--- src/rtl/alu_arbiter.sv ---
// Round-robin arbiter sharing one combinational ALU between two requesters, holding
// operands for a per-function multicycle window. Optional divide-by-zero trap: ALU_ARB_DIV0_TRAP_EN.
module alu_arbiter #(
  parameter int unsigned MUL_CYCLES = 2,
  parameter int unsigned DIV_CYCLES = 8
) (
  input  logic        clk,
  input  logic        reset,
  input  logic        req0_valid,
  input  logic [31:0] req0_a,
  input  logic [31:0] req0_b,
  input  logic [5:0]  req0_fn,
  output logic        req0_ready,
  input  logic        req1_valid,
  input  logic [31:0] req1_a,
  input  logic [31:0] req1_b,
  input  logic [5:0]  req1_fn,
  output logic        req1_ready,
  output logic [31:0] alu_a,
  output logic [31:0] alu_b,
  output logic [5:0]  alu_fn,
  input  logic [31:0] alu_result,
  output logic [1:0]  rsp_valid,
  output logic [31:0] rsp_data,
  output logic        div0_err,
  output logic        busy
);

  localparam logic [5:0] alu_ADD = 6'h00;
  localparam logic [5:0] alu_MUL = 6'h0A;
  localparam logic [5:0] alu_DIV = 6'h0B;

  typedef enum logic [1:0] {IDLE, EXEC, DONE} state_e;

  state_e      state_q, state_d;
  logic        rr_last_q, rr_last_d;
  logic        id_q, id_d;
  logic [7:0]  cnt_q, cnt_d;
  logic [31:0] alu_a_q, alu_a_d;
  logic [31:0] alu_b_q, alu_b_d;
  logic [5:0]  alu_fn_q, alu_fn_d;
  logic [31:0] rsp_data_q, rsp_data_d;
  logic [1:0]  rsp_valid_q, rsp_valid_d;

  logic        win_id;
  logic        accept;
  logic [31:0] win_a, win_b;
  logic [5:0]  win_fn;
  logic [7:0]  lat_m1;

  // Arbitration: a lone requester wins; under contention the one not served last wins.
  always_comb begin
    win_id     = (req0_valid && req1_valid) ? ~rr_last_q : req1_valid;
    accept     = (state_q == IDLE) && (req0_valid || req1_valid);
    req0_ready = accept && !win_id;
    req1_ready = accept && win_id;
    win_a      = win_id ? req1_a  : req0_a;
    win_b      = win_id ? req1_b  : req0_b;
    win_fn     = win_id ? req1_fn : req0_fn;
  end

  always_comb begin
    lat_m1 = 8'd0;
    if (win_fn == alu_MUL) lat_m1 = 8'(MUL_CYCLES - 1);
    if (win_fn == alu_DIV) lat_m1 = 8'(DIV_CYCLES - 1);
`ifdef ALU_ARB_DIV0_TRAP_EN
    if (win_fn == alu_DIV && win_b == 32'd0) lat_m1 = 8'd0;
`endif
  end

`ifdef ALU_ARB_DIV0_TRAP_EN
  logic div0_pend_q, div0_pend_d;
  logic div0_err_q, div0_err_d;
`endif

  // NOTE: every signal written here gets a default first, so no path can leave it
  // unassigned and infer a latch.
  always_comb begin
    state_d     = state_q;
    rr_last_d   = rr_last_q;
    id_d        = id_q;
    cnt_d       = cnt_q;
    alu_a_d     = alu_a_q;
    alu_b_d     = alu_b_q;
    alu_fn_d    = alu_fn_q;
    rsp_data_d  = rsp_data_q;
    rsp_valid_d = 2'b00;
`ifdef ALU_ARB_DIV0_TRAP_EN
    div0_pend_d = div0_pend_q;
    div0_err_d  = 1'b0;
`endif
    unique case (state_q)
      IDLE: begin
        if (accept) begin
          alu_a_d   = win_a;
          alu_b_d   = win_b;
          alu_fn_d  = win_fn;
          id_d      = win_id;
          rr_last_d = win_id;
          cnt_d     = lat_m1;
          state_d   = EXEC;
`ifdef ALU_ARB_DIV0_TRAP_EN
          div0_pend_d = (win_fn == alu_DIV) && (win_b == 32'd0);
`endif
        end
      end
      EXEC: begin
        if (cnt_q != 8'd0) begin
          cnt_d = cnt_q - 8'd1;
        end else begin
          rsp_data_d  = alu_result;
          rsp_valid_d = id_q ? 2'b10 : 2'b01;
          state_d     = DONE;
`ifdef ALU_ARB_DIV0_TRAP_EN
          if (div0_pend_q) rsp_data_d = 32'hFFFF_FFFF;
          div0_err_d = div0_pend_q;
`endif
        end
      end
      DONE:    state_d = IDLE;
      default: state_d = IDLE;
    endcase
  end

  // NOTE: sequential state uses non-blocking assignments so every flop samples the
  // pre-edge values regardless of statement order.
  always_ff @(posedge clk or posedge reset) begin
    if (reset) begin
      state_q     <= IDLE;
      rr_last_q   <= 1'b1;
      id_q        <= 1'b0;
      cnt_q       <= 8'd0;
      alu_a_q     <= 32'd0;
      alu_b_q     <= 32'd0;
      alu_fn_q    <= alu_ADD;
      rsp_data_q  <= 32'd0;
      rsp_valid_q <= 2'b00;
`ifdef ALU_ARB_DIV0_TRAP_EN
      div0_pend_q <= 1'b0;
      div0_err_q  <= 1'b0;
`endif
    end else begin
      state_q     <= state_d;
      rr_last_q   <= rr_last_d;
      id_q        <= id_d;
      cnt_q       <= cnt_d;
      alu_a_q     <= alu_a_d;
      alu_b_q     <= alu_b_d;
      alu_fn_q    <= alu_fn_d;
      rsp_data_q  <= rsp_data_d;
      rsp_valid_q <= rsp_valid_d;
`ifdef ALU_ARB_DIV0_TRAP_EN
      div0_pend_q <= div0_pend_d;
      div0_err_q  <= div0_err_d;
`endif
    end
  end

  assign alu_a     = alu_a_q;
  assign alu_b     = alu_b_q;
  assign alu_fn    = alu_fn_q;
  assign rsp_data  = rsp_data_q;
  assign rsp_valid = rsp_valid_q;
  assign busy      = (state_q != IDLE);
`ifdef ALU_ARB_DIV0_TRAP_EN
  assign div0_err  = div0_err_q;
`else
  assign div0_err  = 1'b0;
`endif

endmodule

--- config.mk ---
export PLATFORM = asap7
export DESIGN_NAME = alu_arbiter
export DESIGN_NICKNAME = d
export VERILOG_FILES = /design/src/rtl/alu_arbiter.sv
export SDC_FILE = /design/constraint.sdc
export NUM_CORES = 1
export LEC_CHECK = 0
export ABC_AREA = 1
export ABC_CLOCK_PERIOD_IN_PS = 1470
export BUFFER_PORTS_ARGS = -buffer_cell BUFx2_ASAP7_75t_R
export CORE_AREA = 1.2 1.2 12.8 15.3
export CORNER = WC
export DETAILED_ROUTE_END_ITERATION = 10
export DIE_AREA = 0 0 14 16.5
export PLACE_DENSITY = 0.88
export SYNTH_ARGS = -nofsm -noshare
export SYNTH_HDL_FRONTEND = slang
export SYNTH_SLANG_ARGS = --single-unit
--- constraint.sdc ---
# times in ps, capacitances in fF
create_clock -name clk -period 1470 [get_ports clk]
set_input_delay 220.5 -clock clk [delete_from_list [all_inputs] [get_ports clk]]
set_output_delay 220.5 -clock clk [all_outputs]
set_load 1 [all_outputs]
==> impl_metrics.py, run 1 <==
metrics = {
    "run_status": {
        "outcome": "finished clean",
    },
    "die": {
        "ios": 284,
        "dieArea_um2": 231.0,
        "num_rows": 51,
        "core_um2": 159.1,
        "die_w_um": 14,
        "die_h_um": 16.50,
        "floorplan.initialDensity": 0.5229,
    },
    "final_layout": {
        "multi_input_area_um2": 30.79,
        "area_growth_pct": 38.41,
        "fillers": 834,
        "design_area_um2": 115.2,
        "drive_gt1_frac": 0.3801,
        "finalNetCount": 1160,
        "antenna_cells": 0,
        "final_common_cell": "BUFx2",
        "seq_area_um2": 43.97,
        "finalNonFillerCells": 1099,
        "mostFrequentLayoutCells": "BUFx2, AO21x1, INVx1",
    },
    "routing": {
        "viasPerCell": 6.302,
        "postRouteAntennaNets": 0,
        "vias": 6926,
        "drt_iter0_markers": 173,
        "firstDrtPassIters": 4,
        "wl_per_cell_um": 1.934,
        "finalWirelength_um": 2126,
        "drc_errors": 0,
    },
    "critical_path": {
        "worstSetupStartpoint": "req0_valid",
        "crit_end": "req1_ready",
        "r2r_end": "alu_b[5]$_DFFE_PP0P_",
        "r2r-start": "state_q[0]$_DFFE_PP0P_",
        "startpoint_type": "input pin",
        "crit_fanout": 50,
        "worstRegToRegCells": 8,
        "critPathCaptureType": "primary output",
        "crit_required_ps": 1250,
        "worstSetupPathType": "input pin to primary output",
        "reg2reg_slack_ps": 782,
        "cp.arrival_ps": 602,
    },
    "placement": {
        "place_area_um2": 109.5,
        "placed_cells": 1067,
        "place_congestion": 0.5688,
        "post-dp-hpwl_um": 1610,
        "port-buffer-count": 282,
    },
    "synthesis": {
        "avgSynthCellArea_um2": 0.1387,
        "synthCells": 600,
        "synth.distinct_cells": 22,
        "ys_seq_area_frac": 0.5285,
        "yosysWarnings": 1,
        "netlist_area_um2": 83.21,
        "synth-seq-cells": 116,
    },
    "timing": {
        "finClkSkew_ps": 8.683,
        "tns_ps": 0,
        "setup_violations": 0,
        "final-hold-violation-count": 0,
        "period_minus_slack_ps": 822.8,
        "fin_crit_sh": 0.5597,
        "worstMarginPinSlew_ps": 266.8,
        "drv_slew": 0,
        "holdWs_ps": 81.22,
        "maxSlewHeadroom": 0.1662,
        "rsz0062_at_grt": "no",
        "max_freq_ghz": 1.215,
    },
    "power": {
        "intPower_uw": 130.8,
        "powerDensity_nw_per_um2": 1525,
        "switching_power_uw": 43.62,
        "p_clk_frac": 0.503,
        "seqPwrFrac": 0.342,
        "combPwrFrac": 0.154,
        "p_sw_frac": 0.2484,
        "p_total_uw": 175.6,
        "max-vdd-ir-drop_v": 0.0007163,
        "p_leak_nw": 1196,
    },
    "clocking": {
        "clock_latency_ps": 122,
        "htreeDepth": 4,
        "root_buffer": "BUFx4",
        "clkSinkCount": 116,
        "cts_buffer_depth": 2,
        "cts_setup_buffers": 0,
        "cts_resized": 0,
        "cts_buffers": 17,
        "cts_tree": "built",
        "clk_pin_slew_ps": 20,
        "cts_hold_buf": 0,
    },
    "global_route": {
        "grt_max_degree": 72,
        "grt_pass1_vias": 6654,
        "grtUsageTotal": 0.1112,
        "grt_overflow": 0,
        "grt_pass1_wl_um": 3242,
    },
    "worst_hold_path": {
        "holdCritPathClass": "flip-flop to flip-flop",
    },
    "run": {
        "maxCapViolCount": 0,
    },
}
-- routing by layer --
metal  vias up  global-route usage  routed length, um
M3         620              0.2083                945
M4         188             0.05838                318
M5           0             0.06973                241
M7           -                   0                  0
M1        2593                   -                  -
M6           0                   0                  0
M2        3525              0.2180                621
-- power groups by stage --
stage | combinational, mW | clock (mW) | sequential (mW)
global placement | 0.0268 | 0 | 0.0611
detailed placement | 0.0270 | 0 | 0.0612
global route | 0.0287 | 0.0919 | 0.0603
finish | 0.0271 | 0.0884 | 0.0601
floorplan | 0.0143 | 0 | 0.0612
CTS | 0.0272 | 0.0891 | 0.0601
-- final cells by class --
cell class	instances	share of cell area
multi-input cells	319	0.2674
flip-flops and latches	116	0.3818
well taps	102	0.02583
repair buffers	288	0.1832
inverters	125	0.04811
clock inverters	4	0.002659
tie cells	117	0.04444
clock buffers	28	0.04659
-- worst max-delay path, cell delays in order --
cell and delay, ps:
BUFx2 28, INVx1 16, OAI21x1 17, BUFx3 97, NOR2x1 148, BUFx2 69
-- cell families after synthesis --
kind of cell	count (synthesis)	share of synthesized area
buf+inv	163	0.1004
simple gates	106	0.1153
flops	116	0.5285
compound gates	213	0.2548
other cells	2	0.001051
-- stage by stage --
step	setup slack [ps]	utilization
floorplan	543.5	-
detailed placement	638.9	0.6881
global route	628.7	0.7237
global placement	641.9	0.6881
CTS	638.3	0.7237
finish	647.2	0.7237
-- sequential cells by signal, summed over array words and instances, names as in the netlist --
name	cells
rsp_data	32
alu_b	32
rr_last_q	1
alu_fn	6
cnt_q	8
id_q	1
rsp_valid	2
alu_a	32
state_q	2
-- cells in the mapped netlist --
cell type      n  area, um^2
NAND2x1       12       1.050
OR3x1          1     0.08748
NOR2x1        48       4.199
AOI21x1       11       1.283
TIEHIx1        1     0.04374
OAI21x1        8      0.9331
OA21x2        46       4.695
TIELOx1        1     0.04374
INVx2          1     0.05832
BUFx6f         1      0.1458
AND2x2         6      0.5249
NOR3x1         1      0.1604
AND3x1        33       2.887
NAND2x2        2      0.2916
BUFx2         35       2.552
INVx1        124       5.424
DFFASRHQNx1  116       43.97
AO221x1       23       3.353
BUFx3          2      0.1750
OR4x1          1      0.1021
NOR2x2         2      0.2916
AO21x1       125       10.94
-- how the worst min path moves through the flow --
stage                               from  cells after the start                    to
floorplan           cnt_q[7]$_DFFE_PP0P_                      1  cnt_q[7]$_DFFE_PP0P_
global placement    cnt_q[7]$_DFFE_PP0P_                      1  cnt_q[7]$_DFFE_PP0P_
detailed placement  cnt_q[7]$_DFFE_PP0P_                      1  cnt_q[7]$_DFFE_PP0P_
CTS                 cnt_q[7]$_DFFE_PP0P_                      1  cnt_q[7]$_DFFE_PP0P_
global route        cnt_q[7]$_DFFE_PP0P_                      1  cnt_q[7]$_DFFE_PP0P_
finish              cnt_q[7]$_DFFE_PP0P_                      1  cnt_q[7]$_DFFE_PP0P_
Note: power is estimated with default switching activity, not from simulation.
==> run 2, diff against run 1 <==
==> config.mk (replaced) <==
export PLATFORM = asap7
export DESIGN_NAME = alu_arbiter
export DESIGN_NICKNAME = d
export VERILOG_FILES = /design/src/rtl/alu_arbiter.sv
export SDC_FILE = /design/constraint.sdc
export NUM_CORES = 1
export LEC_CHECK = 0
export ABC_AREA = 1
export ABC_CLOCK_PERIOD_IN_PS = 790
export BUFFER_PORTS_ARGS = -buffer_cell BUFx2_ASAP7_75t_R
export CORE_AREA = 1.2 1.2 13.2 15.8
export CORNER = WC
export DETAILED_ROUTE_END_ITERATION = 10
export DIE_AREA = 0 0 14.4 17
export PLACE_DENSITY = 0.83
export SYNTH_ARGS = -nofsm -noshare
export SYNTH_HDL_FRONTEND = slang
export SYNTH_SLANG_ARGS = --single-unit
==> constraint.sdc (replaced) <==
# times in ps, capacitances in fF
create_clock -name clk -period 790 [get_ports clk]
set_input_delay 118.5 -clock clk [delete_from_list [all_inputs] [get_ports clk]]
set_output_delay 118.5 -clock clk [all_outputs]
set_load 1 [all_outputs]
==> run 2 against run 1 <==
Compared with the run above:
- routed wire length rose by 1.6%
- register-to-register slack worse by 580 ps
- global-route usage is 0.64 points lower
- worst setup slack worse by 440 ps
- utilization is 4.9 points lower
- non-clock buffer count up 2
- largest cell class unchanged
- critical path type is now flip-flop to flip-flop
- critical path depth unchanged
- highest routed layer unchanged
- sequential share of layout area about the same
- sequential power grew 86%
- largest power group unchanged
- hold slack got worse by 62 ps
==> impl_metrics.py, run 2 (synthesized netlist as in run 1, its figures left out) <==
metrics = {
    "final_layout": {
        "final_util": 0.6745,
        "final_common_cell": "BUFx2",
        "finalNetCount": 1162,
        "antenna_cells": 0,
        "multi_input_area_um2": 30.79,
        "fillers": 928,
        "drive_gt1_frac": 0.3814,
        "area_growth_pct": 38.43,
        "seq_area_um2": 43.97,
        "mostFrequentLayoutCells": "BUFx2, AO21x1, INVx1",
    },
    "power": {
        "max-vdd-ir-drop_v": 0.001282,
        "switching_power_uw": 85.20,
        "seqPwrFrac": 0.348,
        "p_clk_frac": 0.498,
        "p_leak_nw": 1193,
        "combPwrFrac": 0.154,
        "powerDensity_nw_per_um2": 2789,
        "intPower_uw": 234.8,
        "p_sw_frac": 0.2652,
    },
    "critical_path": {
        "r2r_end": "cnt_q[1]$_DFFE_PP0P_",
        "cp_slowest_cell": "OAI21x1",
        "max_stage_delay_ps": 148,
        "crit_buf_inv": 0,
        "cp.arrival_ps": 667,
        "worstRegToRegCells": 6,
        "crit_fanout": 34,
        "r2r-start": "cnt_q[0]$_DFFE_PP0P_",
        "startpoint_type": "flip-flop",
        "worstSetupPathType": "flip-flop to flip-flop",
        "crit_chain": "NAND2x2 -> OR4x1 -> NOR2x2 -> OAI21x1 -> NOR2x1 -> AOI21x1",
        "cp_top_family": "simple AND/OR/NAND/NOR gates",
        "reg2reg_slack_ps": 203,
        "critPathCaptureType": "flip-flop",
        "crit_required_ps": 870,
    },
    "clocking": {
        "clk_pin_slew_ps": 21,
        "cts_resized": 0,
        "cts_buffers": 17,
        "clock_latency_ps": 123,
        "cts_tree": "built",
        "clkSinkCount": 116,
        "cts_hold_buf": 0,
        "root_buffer": "BUFx4",
        "htreeDepth": 4,
        "cts_buffer_depth": 2,
        "cts_setup_buffers": 0,
    },
    "die": {
        "ios": 284,
        "dieArea_um2": 244.8,
        "die_h_um": 17,
        "core_um2": 170.8,
        "num_rows": 53,
        "die_w_um": 14.40,
        "floorplan.initialDensity": 0.4872,
    },
    "routing": {
        "vias": 6984,
        "finalWirelength_um": 2161,
        "wl_per_cell_um": 1.956,
        "postRouteAntennaNets": 0,
        "viasPerCell": 6.320,
        "drc_errors": 0,
        "firstDrtPassIters": 4,
        "drt_iter0_markers": 291,
    },
    "global_route": {
        "grt_pass1_vias": 6430,
        "grtUsageTotal": 0.1049,
        "grt_overflow": 0,
        "grt_max_degree": 70,
        "grt_pass1_wl_um": 3255,
    },
    "timing": {
        "drv_slew": 0,
        "worstMarginPinSlew_ps": 275.9,
        "finClkSkew_ps": 9.305,
        "final-hold-violation-count": 0,
        "rsz0062_at_grt": "no",
        "period_minus_slack_ps": 586.6,
        "setup_violations": 0,
        "tns_ps": 0,
        "maxSlewHeadroom": 0.1377,
        "fin_crit_sh": 0.7426,
        "max_freq_ghz": 1.705,
    },
    "worst_hold_path": {
        "holdCritPathClass": "input pin to async pin",
    },
    "placement": {
        "post-dp-hpwl_um": 1646,
        "place_congestion": 0.5729,
        "port-buffer-count": 282,
    },
    "run_status": {
        "outcome": "finished clean",
    },
    "run": {
        "maxCapViolCount": 0,
    },
}
==> run 2: power by group through the flow <==
stage / clock, mW / sequential, mW / combinational (mW)
6_report: 0.160 / 0.112 / 0.0495
5_1_grt: 0.167 / 0.112 / 0.0525
4_1_cts: 0.161 / 0.112 / 0.0496
3_5_place_dp: 0 / 0.114 / 0.0493
3_3_place_gp: 0 / 0.113 / 0.0490
2_1_floorplan: 0 / 0.113 / 0.0261
==> run 2: worst max-delay path by stage <==
stage,startpoint,to,slack (ps),depth (start not counted)
finish,cnt_q[0]$_DFFE_PP0P_,cnt_q[1]$_DFFE_PP0P_,203,6
CTS,cnt_q[0]$_DFFE_PP0P_,cnt_q[1]$_DFFE_PP0P_,211,6
global placement,req1_valid,cnt_q[3]$_DFFE_PP0P_,193,7
floorplan,reset,rr_last_q$_DFFE_PP1P_,317,1
detailed placement,req1_valid,cnt_q[4]$_DFFE_PP0P_,189,7
global route,cnt_q[0]$_DFFE_PP0P_,rsp_data[9]$_DFFE_PP0P_,181,6
==> run 2: routing by layer <==
metal | global-route usage | wire, um
M2 | 0.2154 | 676
M7 | 0 | 0
M5 | 0.06258 | 232
M3 | 0.1971 | 964
M6 | 0 | 0
M4 | 0.04661 | 288
==> run 2: final cells by class <==
type / count / share of cell area
multi-input cells: 319 / 0.2673
repair buffers: 290 / 0.1839
inverters: 125 / 0.04823
clock buffers: 24 / 0.04139
clock inverters: 8 / 0.006076
tie cells: 117 / 0.04443
flip-flops and latches: 116 / 0.3818
well taps: 106 / 0.02684
==> run 2: per-stage QoR <==
| stage | power (mW) | cell area [um^2] | worst slack, ps | std cells | hold WS (ps) |
|---|---|---|---|---|---|
| after floorplan | 0.1395 | 88.25 | 317.3 | 715 | 78.14 |
| after global placement | 0.1625 | 109.7 | 192.5 | 1073 | 81.67 |
| after detailed placement | 0.1630 | 109.7 | 188.6 | 1073 | 84.08 |
| after CTS | 0.3227 | 115.2 | 210.7 | 1105 | 28.69 |
| after global routing | 0.3311 | 115.2 | 180.6 | 1105 | 21.98 |
| final | 0.3212 | 115.2 | 203.4 | 1105 | 18.77 |
==> run 2: worst reg2reg max path: stages (launching register included) <==
cell and delay (ps):
DFFASRHQNx1 121, NAND2x2 46, OR4x1 52, NOR2x2 85, OAI21x1 151, NOR2x1 61, AOI21x1 28
==> run 3, diff against run 2 <==
--- a/config.mk
+++ b/config.mk
@@ -6,7 +6,7 @@
 export NUM_CORES = 1
 export LEC_CHECK = 0
 export ABC_AREA = 1
-export ABC_CLOCK_PERIOD_IN_PS = 790
+export ABC_CLOCK_PERIOD_IN_PS = 610
 export BUFFER_PORTS_ARGS = -buffer_cell BUFx2_ASAP7_75t_R
 export CORE_AREA = 1.2 1.2 13.2 15.8
 export CORNER = WC
==> constraint.sdc (replaced) <==
# times in ps, capacitances in fF
create_clock -name clk -period 610 [get_ports clk]
set_input_delay 91.5 -clock clk [delete_from_list [all_inputs] [get_ports clk]]
set_output_delay 91.5 -clock clk [all_outputs]
set_load 1 [all_outputs]
==> run 3 against run 2 <==
Compared with the run above:
- final area is 1.1% higher
- clock power is 18% higher
- critical path type is now flip-flop to primary output
- clock skew is 1.3 ps lower
- final cell count is 2.0% higher
- hold slack worse by 13 ps
- highest routed layer unchanged
- register-to-register slack worse by 80 ps
- power is 25% higher
==> impl_metrics.py, run 3 (synthesized netlist as in run 1, its figures left out) <==
metrics = {
    "power": {
        "max-vdd-ir-drop_v": 0.001513,
        "powerDensity_nw_per_um2": 3435,
        "p_total_uw": 400.0,
        "p_leak_nw": 1210,
    },
    "die": {
        "die_h_um": 17,
        "core_um2": 170.8,
        "num_rows": 53,
        "dieArea_um2": 244.8,
        "floorplan.initialDensity": 0.4872,
        "ios": 284,
        "die_w_um": 14.40,
    },
    "placement": {
        "post-dp-hpwl_um": 1691,
        "place_ws_ps": 116.2,
        "port-buffer-count": 282,
        "place_area_um2": 110.3,
        "place_congestion": 0.5748,
    },
    "timing": {
        "setup_violations": 0,
        "period_minus_slack_ps": 545.6,
        "fin_ws_ps": 64.43,
        "worstMarginPinSlew_ps": 244.1,
        "drv_slew": 0,
        "finClkSkew_ps": 8.009,
        "max_freq_ghz": 1.833,
        "final-hold-violation-count": 0,
        "rsz0062_at_grt": "no",
        "tns_ps": 0,
        "fin_crit_sh": 0.8944,
        "maxSlewHeadroom": 0.2372,
    },
    "routing": {
        "finalWirelength_um": 2236,
        "viasPerCell": 6.256,
        "firstDrtPassIters": 4,
        "drt_iter0_markers": 245,
        "wl_per_cell_um": 1.984,
        "postRouteAntennaNets": 0,
        "drc_errors": 0,
        "vias": 7051,
    },
    "clocking": {
        "cts_buffer_depth": 2,
        "clock_latency_ps": 121,
        "root_buffer": "BUFx4",
        "htreeDepth": 4,
        "clk_pin_slew_ps": 20,
        "clkSinkCount": 116,
        "cts_buffers": 17,
        "cts_setup_buffers": 0,
        "cts_tree": "built",
    },
    "final_layout": {
        "mostFrequentLayoutCells": "BUFx2, AO21x1, INVx1",
        "area_growth_pct": 39.95,
        "drive_gt1_frac": 0.3947,
        "finalNetCount": 1185,
        "antenna_cells": 0,
        "final_common_cell": "BUFx2",
        "design_area_um2": 116.5,
    },
    "critical_path": {
        "cp.arrival_ps": 454,
        "max_stage_delay_ps": 100,
        "cp_slowest_cell": "DFFASRHQNx1",
        "crit_chain": "OAI21x1 -> AND2x2 -> BUFx2",
        "crit_fanout": 24,
        "cp_top_family": "flip-flops",
        "crit_buf_inv": 1,
        "crit_required_ps": 519,
        "startpoint_type": "flip-flop",
        "critPathCaptureType": "primary output",
        "worstSetupPathType": "flip-flop to primary output",
    },
    "global_route": {
        "grt_max_degree": 75,
        "grt_pass1_wl_um": 3374,
        "grt_overflow": 0,
        "grt_pass1_vias": 6751,
        "grtUsageTotal": 0.1086,
    },
    "worst_hold_path": {
        "holdCritPathClass": "input pin to flip-flop",
    },
    "run_status": {
        "outcome": "finished clean",
    },
    "run": {
        "maxCapViolCount": 0,
    },
}
run 3: changes by cell type in the layout (fill, tap and decap cells not counted), sizes merged:
cell	change
BUF	+28
INV	-6
run 3: final timing paths:
check	start	cells after the start	to	slack (ps)
max reg2reg	cnt_q[0]$_DFFE_PP0P_	6	rsp_data[2]$_DFFE_PP0P_	124
max in group asynchronous	reset	3	alu_b[5]$_DFFE_PP0P_	428
min in group asynchronous	reset	2	alu_b[16]$_DFFE_PP0P_	14
min	req0_a[6]	2	alu_a[6]$_DFFE_PP0P_	6
min reg2reg	id_q$_DFFE_PP0P_	1	rsp_valid[1]$_DFF_PP0_	80
max	rr_last_q$_DFFE_PP1P_	3	req0_ready	64
run 3: per-stage QoR:
step	util	instances	hold WS [ps]
floorplan	-	715	78.14
global placement	0.6459	1079	80.44
detailed placement	0.6459	1079	83.00
CTS	0.6746	1110	2.551
global route	0.6819	1127	0.09845
finish	0.6819	1127	5.828
run 3: report_power, final:
part	internal [mW]	switching (mW)	total, mW
Sequential	0.140	0.00475	0.145
Clock	0.122	0.0667	0.189
Combinational	0.0342	0.0310	0.0660
Total	0.296	0.102	0.400
run 3: cell type report:
class / count / area, um^2
clock buffer: 29 / 4.768
clock inverter: 2 / 0.1458
fill: 913 / 54.33
inverter: 125 / 5.555
multi-input combinational: 319 / 30.79
sequential: 116 / 43.97
tap: 106 / 3.091
tie: 117 / 5.118
timing repair buffer: 313 / 23.01
run 3: worst register-to-register path, delay by kind of cell (launching register included):
kind | cells | stage delay, ps
buf+inv | 1 | 102
simple gates | 4 | 211
flops | 1 | 114
compound gates | 1 | 25
run 3: routing by layer:
| layer | routed length [um] | global-route usage |
|---|---|---|
| M2 | 697 | 0.2204 |
| M3 | 1038 | 0.2097 |
| M4 | 272 | 0.04693 |
| M5 | 227 | 0.06174 |
| M6 | 0 | 0 |
| M7 | 0 | 0 |
run 3: repair_timing:
| item | CTS | global route |
|---|---|---|
| resized for setup | 0 | 0 |
| hold buffers | 0 | 17 |
| endpoints found under the hold margin | 0 | 17 |
